### src/rtl/mul_div_unit.sv
// ---------------------------------------------------------------------------
// mul_div_unit
// Multi-cycle unsigned/signed multiply, divide and remainder for the ONC-16
// datapath. One radix-2 step per clock (shift-add multiply, restoring
// shift-subtract divide); results carry the ALU's four-bit flag format.
//
// Ports:
//   clk    in   system clock, rising edge
//   rst    in   asynchronous active-high reset
//   start  in   request, sampled only while busy=0
//   op     in   000 MULU, 001 MULS, 010 DIVU, 011 DIVS, 100 REMU, 101 REMS,
//               110/111 reserved
//   a      in   multiplicand / dividend
//   b      in   multiplier / divisor
//   y      out  low product word, quotient or remainder
//   y_hi   out  high product word (MUL), zero for DIV/REM
//   flags  out  [0]=Z [1]=N [2]=C [3]=V
//   busy   out  operation in progress
//   done   out  one-cycle pulse, results valid from this cycle
// ---------------------------------------------------------------------------
module mul_div_unit #(
    parameter int DATA_W = 16
) (
    input  logic              clk,
    input  logic              rst,
    input  logic              start,
    input  logic [2:0]        op,
    input  logic [DATA_W-1:0] a,
    input  logic [DATA_W-1:0] b,
    output logic [DATA_W-1:0] y,
    output logic [DATA_W-1:0] y_hi,
    output logic [3:0]        flags,
    output logic              busy,
    output logic              done
);

    localparam int CW = $clog2(DATA_W + 1);
    localparam logic [DATA_W-1:0] MOST_NEG = {1'b1, {(DATA_W-1){1'b0}}};

    typedef enum logic [1:0] {S_IDLE, S_RUN, S_FIX} state_t;

    state_t              r_state;
    logic [CW-1:0]       r_cnt;
    logic [2:0]          r_op;
    logic [DATA_W-1:0]   r_a;
    logic [DATA_W-1:0]   r_m;       // multiplicand or divisor magnitude
    logic [2*DATA_W-1:0] r_acc;     // {hi, lo}: product, or {remainder, quotient}
    logic                r_neg_q;   // operand signs differ (product/quotient)
    logic                r_neg_r;   // dividend negative (remainder)
    logic                r_ovf;
    logic                r_bzero;
    logic [DATA_W-1:0]   r_y;
    logic [DATA_W-1:0]   r_y_hi;
    logic [3:0]          r_flags;
    logic                r_busy;
    logic                r_done;

    logic                w_signed;
    logic [DATA_W-1:0]   w_mag_a;
    logic [DATA_W-1:0]   w_mag_b;
    logic [DATA_W:0]     w_add;
    logic [DATA_W:0]     w_shift;
    logic [DATA_W:0]     w_trial;
    logic [2*DATA_W-1:0] w_step;
    logic [2*DATA_W-1:0] w_prod;
    logic [DATA_W-1:0]   w_quot;
    logic [DATA_W-1:0]   w_rem;
    logic [DATA_W-1:0]   w_y;
    logic [DATA_W-1:0]   w_y_hi;
    logic [3:0]          w_flags;
    logic                w_c;
    logic                w_v;

    // Operand conditioning at the start edge.
    always_comb begin
        w_signed = (op == 3'b001) || (op == 3'b011) || (op == 3'b101);
        w_mag_a  = (w_signed && a[DATA_W-1]) ? -a : a;
        w_mag_b  = (w_signed && b[DATA_W-1]) ? -b : b;
    end

    // One iteration step. Multiply shifts the accumulator right, adding the
    // multiplicand into the high half when the current multiplier bit is set.
    // Divide shifts {rem, quotient} left and keeps the trial subtraction when
    // it does not borrow; the quotient bit enters at the bottom.
    always_comb begin
        w_add   = {1'b0, r_acc[2*DATA_W-1:DATA_W]} + (r_acc[0] ? {1'b0, r_m} : '0);
        w_shift = {r_acc[2*DATA_W-1:DATA_W], r_acc[DATA_W-1]};
        w_trial = w_shift - {1'b0, r_m};
        if (r_op[2:1] == 2'b00) begin
            w_step = {w_add, r_acc[DATA_W-1:1]};
        end else if (!w_trial[DATA_W]) begin
            w_step = {w_trial[DATA_W-1:0], r_acc[DATA_W-2:0], 1'b1};
        end else begin
            w_step = {w_shift[DATA_W-1:0], r_acc[DATA_W-2:0], 1'b0};
        end
    end

    // Sign fix-up and flag evaluation for the FIX edge.
    always_comb begin
        w_prod = r_neg_q ? -r_acc : r_acc;
        w_quot = r_bzero ? '1  : (r_neg_q ? -r_acc[DATA_W-1:0] : r_acc[DATA_W-1:0]);
        w_rem  = r_bzero ? r_a : (r_neg_r ? -r_acc[2*DATA_W-1:DATA_W]
                                          : r_acc[2*DATA_W-1:DATA_W]);
        w_y    = '0;
        w_y_hi = '0;
        w_c    = 1'b0;
        w_v    = 1'b0;
        case (r_op[2:1])
            2'b00: begin
                w_y    = w_prod[DATA_W-1:0];
                w_y_hi = w_prod[2*DATA_W-1:DATA_W];
                w_v    = r_op[0] ? (w_y_hi != {DATA_W{w_y[DATA_W-1]}})
                                 : (w_y_hi != '0);
            end
            2'b01: begin
                w_y = w_quot;
                w_c = r_bzero;
                w_v = r_ovf;
            end
            2'b10: begin
                w_y = w_rem;
                w_c = r_bzero;
                w_v = r_ovf;
            end
            default: ;
        endcase
        w_flags = {w_v, w_c, w_y[DATA_W-1], (w_y == '0)};
        if (r_op[2:1] == 2'b11) begin
            w_flags = 4'b0001;
        end
    end

    always_ff @(posedge clk or posedge rst) begin
        if (rst) begin
            r_state <= S_IDLE;
            r_cnt   <= '0;
            r_op    <= '0;
            r_a     <= '0;
            r_m     <= '0;
            r_acc   <= '0;
            r_neg_q <= 1'b0;
            r_neg_r <= 1'b0;
            r_ovf   <= 1'b0;
            r_bzero <= 1'b0;
            r_y     <= '0;
            r_y_hi  <= '0;
            r_flags <= '0;
            r_busy  <= 1'b0;
            r_done  <= 1'b0;
        end else begin
            case (r_state)
                S_IDLE: begin
                    r_done <= 1'b0;
                    if (start) begin
                        r_op    <= op;
                        r_a     <= a;
                        r_neg_q <= w_signed & (a[DATA_W-1] ^ b[DATA_W-1]);
                        r_neg_r <= w_signed & a[DATA_W-1];
                        r_ovf   <= w_signed & (a == MOST_NEG) & (b == '1);
                        r_bzero <= (b == '0);
                        if (op[2:1] == 2'b00) begin
                            r_m   <= w_mag_a;
                            r_acc <= {{DATA_W{1'b0}}, w_mag_b};
                        end else begin
                            r_m   <= w_mag_b;
                            r_acc <= {{DATA_W{1'b0}}, w_mag_a};
                        end
                        r_cnt   <= CW'(DATA_W);
                        r_busy  <= 1'b1;
                        r_state <= S_RUN;
                    end
                end
                S_RUN: begin
                    r_acc <= w_step;
                    r_cnt <= r_cnt - 1'b1;
                    if (r_cnt == CW'(1)) begin
                        r_state <= S_FIX;
                    end
                end
                S_FIX: begin
                    r_y     <= w_y;
                    r_y_hi  <= w_y_hi;
                    r_flags <= w_flags;
                    r_busy  <= 1'b0;
                    r_done  <= 1'b1;
                    r_state <= S_IDLE;
                end
                default: r_state <= S_IDLE;
            endcase
        end
    end

    assign y     = r_y;
    assign y_hi  = r_y_hi;
    assign flags = r_flags;
    assign busy  = r_busy;
    assign done  = r_done;

endmodule

### config.mk
export PLATFORM = asap7
export DESIGN_NAME = mul_div_unit
export DESIGN_NICKNAME = d
export VERILOG_FILES = /design/src/rtl/mul_div_unit.sv
export SDC_FILE = /design/constraint.sdc
export NUM_CORES = 1
export LEC_CHECK = 0
export ABC_CLOCK_PERIOD_IN_PS = 1018
export BUFFER_PORTS_ARGS = -buffer_cell BUFx2_ASAP7_75t_R
export CAP_MARGIN = 20
export CORE_UTILIZATION = 65
export CORNER = TC
export CTS_CLUSTER_SIZE = 30
export DETAILED_ROUTE_END_ITERATION = 8
export GPL_TIMING_DRIVEN = 0
export PLACE_DENSITY_LB_ADDON = 0.1
export SKIP_CTS_REPAIR_TIMING = 1
export SLEW_MARGIN = 15
export SYNTH_ARGS = -nofsm -noshare
export SYNTH_HDL_FRONTEND = slang
export SYNTH_SLANG_ARGS = --single-unit
### constraint.sdc
# times in ps, capacitances in fF
create_clock -name clk -period 1018 [get_ports clk]
set_input_delay 152.7 -clock clk [delete_from_list [all_inputs] [get_ports clk]]
set_output_delay 152.7 -clock clk [all_outputs]
set_load 2 [all_outputs]
==> results.sh, run 1 <==
export IMPL_wl_m4_um=581
export IMPL_cts_max_level=4
export IMPL_startpoint="r_acc[0]"
export IMPL_start_kind="flop"
export IMPL_path_delay_family="buffers and inverters"
export IMPL_finish_instance_area_um2=176.8
export IMPL_viasPerCell=8.086
export IMPL_slew_headroom_pct=65.43
export IMPL_drt_m2_wl_mm=1.304
export IMPL_hold_ws_ps=56.29
export IMPL_cts_tree="built"
export IMPL_grt_pass1_wl_mm=5.968
export IMPL_nets=1480
export IMPL_cts_root_buf="BUFx4"
export IMPL_antenna_left=0
export IMPL_cts_buffers_inserted=17
export IMPL_n_fill_cell=1291
export IMPL_avgSynthCellArea_um2=0.1273
export IMPL_layout_common_cells="BUFx2 (170), AO21x1 (147), DFFASRHQNx1 (115), TIEHIx1 (115), INVx1 (108)"
export IMPL_worstReg2RegStart="r_acc[0]"
export IMPL_arrival_ps=752
export IMPL_hold_viol=0
export IMPL_power_density_nw_per_um2=8165
export IMPL_cts_reportedPaths_clkPinSlew_ps=15
export IMPL_synth_area_leaders="DFFASRHQNx1 (28%), XNOR2x2 (11%), AO21x1 (8.2%)"
export IMPL_placed_area_um2=171.1
export IMPL_grt_total_usage_pct=15.61
export IMPL_critPathKind="reg2reg"
export IMPL_vias=12660
export IMPL_status="complete, no violations"
export IMPL_dpl_hpwl_mm=3.103
export IMPL_fmax_ghz=1.458
export IMPL_irDropWorstVdd_uv=3131
export IMPL_gp_congestion=0.6287
export IMPL_dieArea_um2=307.0
export IMPL_ys_seq_area_share_pct=27.84
export IMPL_core_area_um2=237.7
export IMPL_syn2layout_area_growth_pct=12.90
export IMPL_clock_sinks=115
export IMPL_drive_above_1_share_pct=41.60
export IMPL_dr_wl_m3_mm=1.978
export IMPL_fin_skew_ps=6.067
export IMPL_grt_ovfl_total=0
export IMPL_cpPeakStageDelay_ps=80
export IMPL_synth_cells=1230
export IMPL_cp_required_ps=1085
export IMPL_drtPass1Iterations=4
export IMPL_finalSetupTns_ps=0
export IMPL_critPathMaxFanout=10
export IMPL_maxCapViolations=0
export IMPL_min_path_type="reg2reg"
export IMPL_port_buffers=74
export IMPL_syn_area_um2=156.6
export IMPL_min_period_ps=686.0
export IMPL_rsz0062_at_grt="false"
export IMPL_worstHoldStart="y_hi[11]"
export IMPL_start_util_pct=65.88
export IMPL_crit_buf_inv=4
export IMPL_grt_pass1_vias=11010
export IMPL_ys_types=45
export IMPL_setup_viol_count_final=0
export IMPL_grt_max_degree=50
export IMPL_drc=0
export IMPL_synth_top_area_cell="DFFASRHQNx1"
export IMPL_layout_commonest_cell="BUFx2"
export IMPL_routedWlPerCell_um=2.527
export IMPL_clkLatencyLatePin_ps=86
export IMPL_clk_path_buf_depth=2
export IMPL_die_y_um=17.52
export IMPL_chipWidth_um=17.52
export IMPL_ys_ff_latch=115
export IMPL_diodes=0
export IMPL_netlist_area_leader_share_pct=27.84
export IMPL_end_kind="flop"
export IMPL_finalCritPeriodShare_pct=67.38
export IMPL_worst_pin_slew_ps=110.6
export IMPL_p_leak_uw=0.1327
export IMPL_wirelength_mm=3.957
export IMPL_num_rows=57
export IMPL_io_pins=76
export IMPL_slowest_stage="DFFASRHQNx1"
export IMPL_cp_cell_sequence="BUFx2 > BUFx2 > BUFx2 > BUFx2 > NOR2x1 > FAx1 > OA21x2 > OR3x2 > OA21x2 > OA33x2 > OA211x2 > AND2x2 > OA211x2 > OR3x1 > XOR2x2 > AND3x1 > OR2x2"
export IMPL_crit_top_cell="BUFx2"
export IMPL_yosys_warnings=1
export IMPL_drt_iter0_markers=329
export IMPL_drv_slew=0
## area by class of cell
type                       instances  area, um^2  area share, %
inverter                         110       4.870          2.755
tie                              115       5.030          2.845
sequential                       115       43.59          24.66
clock inverter                    14       2.114          1.196
multi-input combinational        903       100.6          56.92
tap                              114       3.324          1.880
timing repair buffer              76       6.153          3.480
buffer                           101       7.494          4.239
clock buffer                      18       3.572          2.021
## routing by layer
| layer | share of wire (%) | GRT usage (%) | vias up |
|---|---|---|---|
| M1 | - | - | 4567 |
| M2 | 33 | 37.05 | 6866 |
| M3 | 50 | 32.24 | 1116 |
| M4 | 15 | 3.746 | 112 |
| M5 | 2.4 | 3.120 | 2 |
| M6 | 0 | 0 | 0 |
| M7 | 0 | 0 | - |
## power by group
part	leakage, uW	switching, uW	internal, uW
registers	0.0195	54.8	207
clock network	0.00719	71.3	81.5
logic	0.106	492	537
total	0.133	618	825
## synthesized netlist by cell type, drive strengths merged
| cell | instances |
|---|---|
| OR2 | 28 |
| AO22 | 2 |
| OR3 | 43 |
| OA33 | 1 |
| AOI221 | 3 |
| FA | 3 |
| AOI21 | 21 |
| OA31 | 3 |
| AND4 | 19 |
| TIEHI | 1 |
| AO211 | 3 |
| XOR2 | 25 |
| NAND2 | 75 |
| AND5 | 10 |
| OAI22 | 18 |
| OR4 | 9 |
| AOI22 | 1 |
| OA22 | 5 |
| NOR2 | 47 |
| OA21 | 87 |
| MAJ | 24 |
| OR5 | 6 |
| NOR3 | 2 |
| AOI211 | 2 |
| AO21 | 147 |
| XNOR2 | 112 |
| AND2 | 45 |
| OAI21 | 16 |
| AO32 | 9 |
| BUF | 101 |
| AND3 | 59 |
| AO31 | 3 |
| AO221 | 19 |
| OA211 | 56 |
| INV | 110 |
| DFFASRHQN | 115 |
## cells by family (layout without fill, tap and decap cells)
family	after synthesis	after routing	share of synthesized area, %
buffers and inverters	211	319	7.868
xor gates and xnor gates	137	137	14.08
adders and majority gates	27	27	2.402
and+or+nand+nor	343	343	20.11
DFF	115	115	27.84
AOI/OAI and AO/OA	396	396	27.67
other	1	115	0.02793
## stage by stage
stage / utilization [%] / power, uW / instances / setup slack [ps]
floorplan: - / 1146 / 1344 / 408.7
global placement: 71.65 / 1267 / 1532 / 351.1
detailed placement: 71.99 / 1276 / 1534 / 349.6
CTS: 74.38 / 1430 / 1566 / 342.2
global route: 74.38 / 1483 / 1566 / 324.2
finish: 74.38 / 1443 / 1566 / 332.0
## registers in the layout, indices dropped and copies added, names as in the netlist
name / flops
y_hi: 16
r_neg_q: 1
r_ovf: 1
r_state: 2
r_neg_r: 1
done: 1
r_cnt: 5
r_m: 16
busy: 1
flags: 3
r_a: 16
y: 16
r_acc: 32
r_op: 3
r_bzero: 1
## worst reg2reg max path, delay by kind of cell, from the launching register on
kind	cells	stage delay, ps
xor gates and xnor gates	1	34
AOI/OAI and AO/OA	5	172
and+or+nand+nor	6	167
adders and majority gates	1	34
DFF	1	80
buffers and inverters	4	182
## worst paths after layout
check                            end  slack (ps)  cells past startpoint
hold / removal              y_hi[11]          56                      1
hold reg to reg             y_hi[11]          56                      1
min in group asynchronous       done          85                      2
setup / recovery           r_acc[25]         332                     17
setup reg to reg           r_acc[25]         332                     17
max in group asynchronous   r_cnt[3]         830                      3
No activity file was read; power rests on OpenSTA's default activity.
==> run 2: changes to the inputs <==
--- a/config.mk
+++ b/config.mk
@@ -5,10 +5,10 @@
 export SDC_FILE = /design/constraint.sdc
 export NUM_CORES = 1
 export LEC_CHECK = 0
-export ABC_CLOCK_PERIOD_IN_PS = 1018
+export ABC_CLOCK_PERIOD_IN_PS = 691
 export BUFFER_PORTS_ARGS = -buffer_cell BUFx2_ASAP7_75t_R
 export CAP_MARGIN = 20
-export CORE_UTILIZATION = 65
+export CORE_UTILIZATION = 62
 export CORNER = TC
 export CTS_CLUSTER_SIZE = 30
 export DETAILED_ROUTE_END_ITERATION = 8
==> constraint.sdc (replaced) <==
# times in ps, capacitances in fF
create_clock -name clk -period 691 [get_ports clk]
set_input_delay 103.65 -clock clk [delete_from_list [all_inputs] [get_ports clk]]
set_output_delay 103.65 -clock clk [all_outputs]
set_load 2 [all_outputs]
==> run 2 against run 1 <==
Net effect:
- non-clock buffer count unchanged
- count of clock-buffer cells in the layout fell by 1
- flip-flop and latch count is the same
- critical path type unchanged
- clock power increased by 37%
- via count down 1.0%
- critical path depth did not move
- first-iteration DRC count rose by 15%
- worst setup slack got worse by 320 ps
==> results.sh, run 2 (synthesis results as in run 1) <==
export IMPL_status="complete, no violations"
export IMPL_arrival_ps=746
export IMPL_dieArea_um2=320.1
export IMPL_grt_ovfl_total=0
export IMPL_drv_slew=0
export IMPL_routedWlPerCell_um=2.495
export IMPL_pre_cts_ws_ps=30.16
export IMPL_end_kind="flop"
export IMPL_setup_ws_ps=11.66
export IMPL_vias=12540
export IMPL_cts_tree="built"
export IMPL_hold_viol=0
export IMPL_finalSetupTns_ps=0
export IMPL_drt_iter0_markers=379
export IMPL_largest_register_ffs=32
export IMPL_diodes=0
export IMPL_antenna_left=0
export IMPL_cts_root_buf="BUFx4"
export IMPL_io_pins=76
export IMPL_cts_max_level=4
export IMPL_gp_congestion=0.6005
export IMPL_num_rows=58
export IMPL_grt_pass1_vias=10840
export IMPL_rr_endpoint="r_acc[25]"
export IMPL_min_path_type="in2async"
export IMPL_critPathMaxFanout=10
export IMPL_min_period_ps=679.3
export IMPL_clkLatencyLatePin_ps=88
export IMPL_cts_buffers_inserted=17
export IMPL_nets=1480
export IMPL_finalCritPeriodShare_pct=98.31
export IMPL_grt_pass1_wl_mm=5.939
export IMPL_layout_common_cells="BUFx2 (170), AO21x1 (147), DFFASRHQNx1 (115), TIEHIx1 (115), INVx1 (108)"
export IMPL_setup_viol_count_final=0
export IMPL_worst_pin_slew_ps=108.1
export IMPL_port_buffers=74
export IMPL_drive_above_1_share_pct=41.56
export IMPL_fin_skew_ps=7.020
export IMPL_dpl_hpwl_mm=3.103
export IMPL_start_kind="flop"
export IMPL_largest_register="r_acc"
export IMPL_clk_path_buf_depth=2
export IMPL_core_area_um2=247.8
export IMPL_syn2layout_area_growth_pct=12.42
export IMPL_grt_total_usage_pct=14.64
export IMPL_reg2regPathDepth=17
export IMPL_slew_headroom_pct=66.22
export IMPL_clock_sinks=115
export IMPL_critPathKind="reg2reg"
export IMPL_viasPerCell=8.001
export IMPL_fmax_ghz=1.472
export IMPL_dp_cells=1536
export IMPL_fin_cells=1567
export IMPL_maxCapViolations=0
export IMPL_rsz0062_at_grt="false"
export IMPL_power_density_nw_per_um2=11990
export IMPL_grt_max_degree=42
export IMPL_cts_reportedPaths_clkPinSlew_ps=15
export IMPL_wirelength_mm=3.909
export IMPL_drtPass1Iterations=4
export IMPL_chipWidth_um=17.89
export IMPL_p_leak_uw=0.1321
export IMPL_layout_commonest_cell="BUFx2"
export IMPL_drc=0
export IMPL_irDropWorstVdd_uv=5319
export IMPL_rrSetupSlack_ps=12
export IMPL_hold_ws_ps=32.28
export IMPL_worstReg2RegStart="r_acc[0]"
export IMPL_start_util_pct=63.20
export IMPL_cp_required_ps=757
export IMPL_die_y_um=17.89
run 2: power by group:
group | internal [uW] | switching [uW] | total [uW]
Sequential | 305 | 82.5 | 387
Clock | 112 | 98.5 | 210
Combinational | 791 | 722 | 1510
run 2: how the worst max path moves through the flow:
stage / endpoint / depth (start not counted) / startpoint / slack [ps]
floorplan: r_acc[25] / 17 / r_acc[0] / 82
global placement: r_acc[25] / 17 / r_acc[0] / 32
detailed placement: r_acc[25] / 17 / r_acc[0] / 30
CTS: r_acc[25] / 17 / r_acc[0] / 20
global route: r_acc[25] / 17 / r_acc[0] / 2
finish: r_acc[25] / 17 / r_acc[0] / 12
run 2: layer usage:
metal	vias to the layer above	wire length [um]	part of all wire, %	GRT usage [%]
M1	4564	-	-	-
M2	6812	1333	34	35.03
M3	1077	1919	49	29.66
M4	84	580	15	4.419
M5	0	75	1.9	2.454
M6	0	0	0	0
M7	-	0	0	0
run 2: area by class of cell:
type | count | area [um^2]
multi-input combinational | 903 | 100.6
buffer | 101 | 7.494
sequential | 115 | 43.59
tap | 116 | 3.383
fill | 1359 | 71.73
clock inverter | 14 | 1.516
inverter | 110 | 4.870
tie | 115 | 5.030
clock buffer | 17 | 3.368
timing repair buffer | 76 | 6.153
run 2: metrics by stage:
stage               utilization [%]  total power (uW)  cell area [um^2]
global placement              68.75              1869             170.4
global route                  71.05              2168             176.0
floorplan                         -              1688             161.6
detailed placement            69.08              1880             171.2
finish                        71.05              2111             176.0
CTS                           71.05              2093             176.0
run 2: worst max-delay path: stages (launching register included):
cell and delay (ps):
DFFASRHQNx1 79, BUFx2 45, BUFx2 43, BUFx2 42, BUFx2 45, NOR2x1 22
FAx1 34, OA21x2 32, OR3x2 44, OA21x2 29, OA33x2 35, OA211x2 42
AND2x2 25, OA211x2 31, OR3x1 31, XOR2x2 33, AND3x1 23, OR2x2 20
==> run 3: changes to the inputs <==
--- a/config.mk
+++ b/config.mk
@@ -5,7 +5,7 @@
 export SDC_FILE = /design/constraint.sdc
 export NUM_CORES = 1
 export LEC_CHECK = 0
-export ABC_CLOCK_PERIOD_IN_PS = 691
+export ABC_CLOCK_PERIOD_IN_PS = 680
 export BUFFER_PORTS_ARGS = -buffer_cell BUFx2_ASAP7_75t_R
 export CAP_MARGIN = 20
 export CORE_UTILIZATION = 62
==> constraint.sdc (replaced) <==
# times in ps, capacitances in fF
create_clock -name clk -period 680 [get_ports clk]
set_input_delay 102 -clock clk [delete_from_list [all_inputs] [get_ports clk]]
set_output_delay 102 -clock clk [all_outputs]
set_load 2 [all_outputs]
==> run 3 against run 2 <==
Net effect:
- flip-flop and latch count unchanged
- worst setup slack improved by 7.1 ps
- worst hold slack worse by 0.95 ps
- sequential power is 1% higher
- highest routed layer is now M6
- clock power rose by 2%
- maximum frequency increased by 2.7%
- critical endpoint unchanged
- critical path type unchanged
- sequential share of layout area is essentially flat
- cell area about the same
- combinational power about the same
- clock skew down 0.88 ps
- final cell count is 0.13% higher
- critical path depth stayed put
- largest power group unchanged
- largest cell class unchanged
==> results.sh, run 3 (synthesis results as in run 1) <==
export IMPL_dieArea_um2=320.1
export IMPL_finalCritPeriodShare_pct=97.24
export IMPL_dpl_hpwl_mm=3.103
export IMPL_grt_ovfl_total=0
export IMPL_start_kind="flop"
export IMPL_maxCapViolations=0
export IMPL_vias=12700
export IMPL_drc=0
export IMPL_dr_wl_m3_mm=1.925
export IMPL_worst_pin_slew_ps=107.6
export IMPL_drv_slew=0
export IMPL_wirelength_mm=3.921
export IMPL_min_path_type="in2async"
export IMPL_viasPerCell=8.095
export IMPL_antenna_left=0
export IMPL_clk_path_buf_depth=2
export IMPL_grt_pass1_vias=10840
export IMPL_critPathMaxFanout=10
export IMPL_finalSetupTns_ps=0
export IMPL_cp_required_ps=746
export IMPL_drt_iter0_markers=374
export IMPL_arrival_ps=728
export IMPL_nets=1482
export IMPL_clock_sinks=115
export IMPL_grt_total_usage_pct=14.64
export IMPL_cts_reportedPaths_clkPinSlew_ps=15
export IMPL_setup_viol_count_final=0
export IMPL_drt_m2_wl_mm=1.331
export IMPL_cts_root_buf="BUFx4"
export IMPL_status="complete, no violations"
export IMPL_power_density_nw_per_um2=12190
export IMPL_largest_register_ffs=32
export IMPL_end_kind="flop"
export IMPL_port_buffers=74
export IMPL_largest_register="r_acc"
export IMPL_fin_skew_ps=6.141
export IMPL_placed_area_um2=171.2
export IMPL_routedWlPerCell_um=2.499
export IMPL_chipWidth_um=17.89
export IMPL_p_leak_uw=0.1323
export IMPL_core_area_um2=247.8
export IMPL_min_period_ps=661.2
export IMPL_drtPass1Iterations=4
export IMPL_critPathKind="reg2reg"
export IMPL_cts_max_level=4
export IMPL_top_layer="M6"
export IMPL_slew_headroom_pct=66.38
export IMPL_layout_commonest_cell="BUFx2"
export IMPL_start_util_pct=63.20
export IMPL_die_y_um=17.89
export IMPL_grt_pass1_wl_mm=5.939
export IMPL_gp_congestion=0.6005
export IMPL_cts_buffers_inserted=17
export IMPL_syn2layout_area_growth_pct=12.53
export IMPL_wl_m4_um=579
export IMPL_irDropWorstVdd_uv=5405
export IMPL_io_pins=76
export IMPL_grt_max_degree=42
export IMPL_finish_instance_area_um2=176.2
export IMPL_hold_viol=0
export IMPL_cts_tree="built"
export IMPL_diodes=0
export IMPL_rsz0062_at_grt="false"
export IMPL_layout_common_cells="BUFx2 (170), AO21x1 (147), DFFASRHQNx1 (115), TIEHIx1 (115), INVx1 (108)"
export IMPL_num_rows=58
export IMPL_clkLatencyLatePin_ps=87
export IMPL_fmax_ghz=1.512
export IMPL_drive_above_1_share_pct=41.64
==> run 3: cell count changes in the layout (fill, tap and decap cells not counted), sizes merged <==
cell	before	now
BUF	194	196
==> run 3: worst paths after layout <==
kind | start | end | slack (ps) | cells after the start
min reg2reg | flags[2] | flags[2] | 56 | 1
min in group clk | op[0] | r_op[0] | 41 | 2
max | r_acc[0] | r_acc[25] | 19 | 17
max reg2reg | r_acc[0] | r_acc[25] | 19 | 17
max in group asynchronous | rst | r_m[9] | 513 | 4
min | rst | y[10] | 31 | 2
==> run 3: report_power, final <==
part           internal [uW]  total [uW]  switching, uW
clock                    114         214            100
combinational            806        1540            735
sequential               309         392           82.9
==> run 3: per-layer routing <==
metal	up-vias	global-route usage [%]
M1	4569	-
M2	6953	35.03
M3	1088	29.66
M4	87	4.419
M5	4	2.454
M6	0	0
M7	-	0
==> run 3: through the flow <==
step / power, uW / util (%) / setup WS [ps] / cells / hold slack, ps
2_1_floorplan: 1715 / - / 70.68 / 1344 / 54.75
3_5_place_dp: 1911 / 69.08 / 19.16 / 1536 / 57.38
6_report: 2147 / 71.12 / 18.77 / 1569 / 31.33
5_1_grt: 2205 / 71.12 / 8.454 / 1569 / 26.30
4_1_cts: 2127 / 71.05 / 9.100 / 1567 / 33.77
3_3_place_gp: 1899 / 68.75 / 21.12 / 1534 / 56.62
==> run 3: area by class of cell <==
type,instances,area [um^2]
well taps,116,3.383
clock buffers,17,3.368
tie cells,115,5.030
clock inverters,14,1.516
repair buffers,78,6.328
flip-flops and latches,115,43.59
inverters,110,4.870
plain buffers,101,7.494
fillers,1358,71.56
multi-input cells,903,100.6
==> run 3: critical path, stage by stage, from the launching register on <==
cell and delay [ps]:
DFFASRHQNx1 68, BUFx2 40, BUFx2 43, BUFx2 42, BUFx2 44, NOR2x1 21
FAx1 34, OA21x2 32, OR3x2 43, OA21x2 29, OA33x2 35, OA211x2 42
AND2x2 25, OA211x2 31, OR3x1 31, XOR2x2 34, AND3x1 23, OR2x2 20
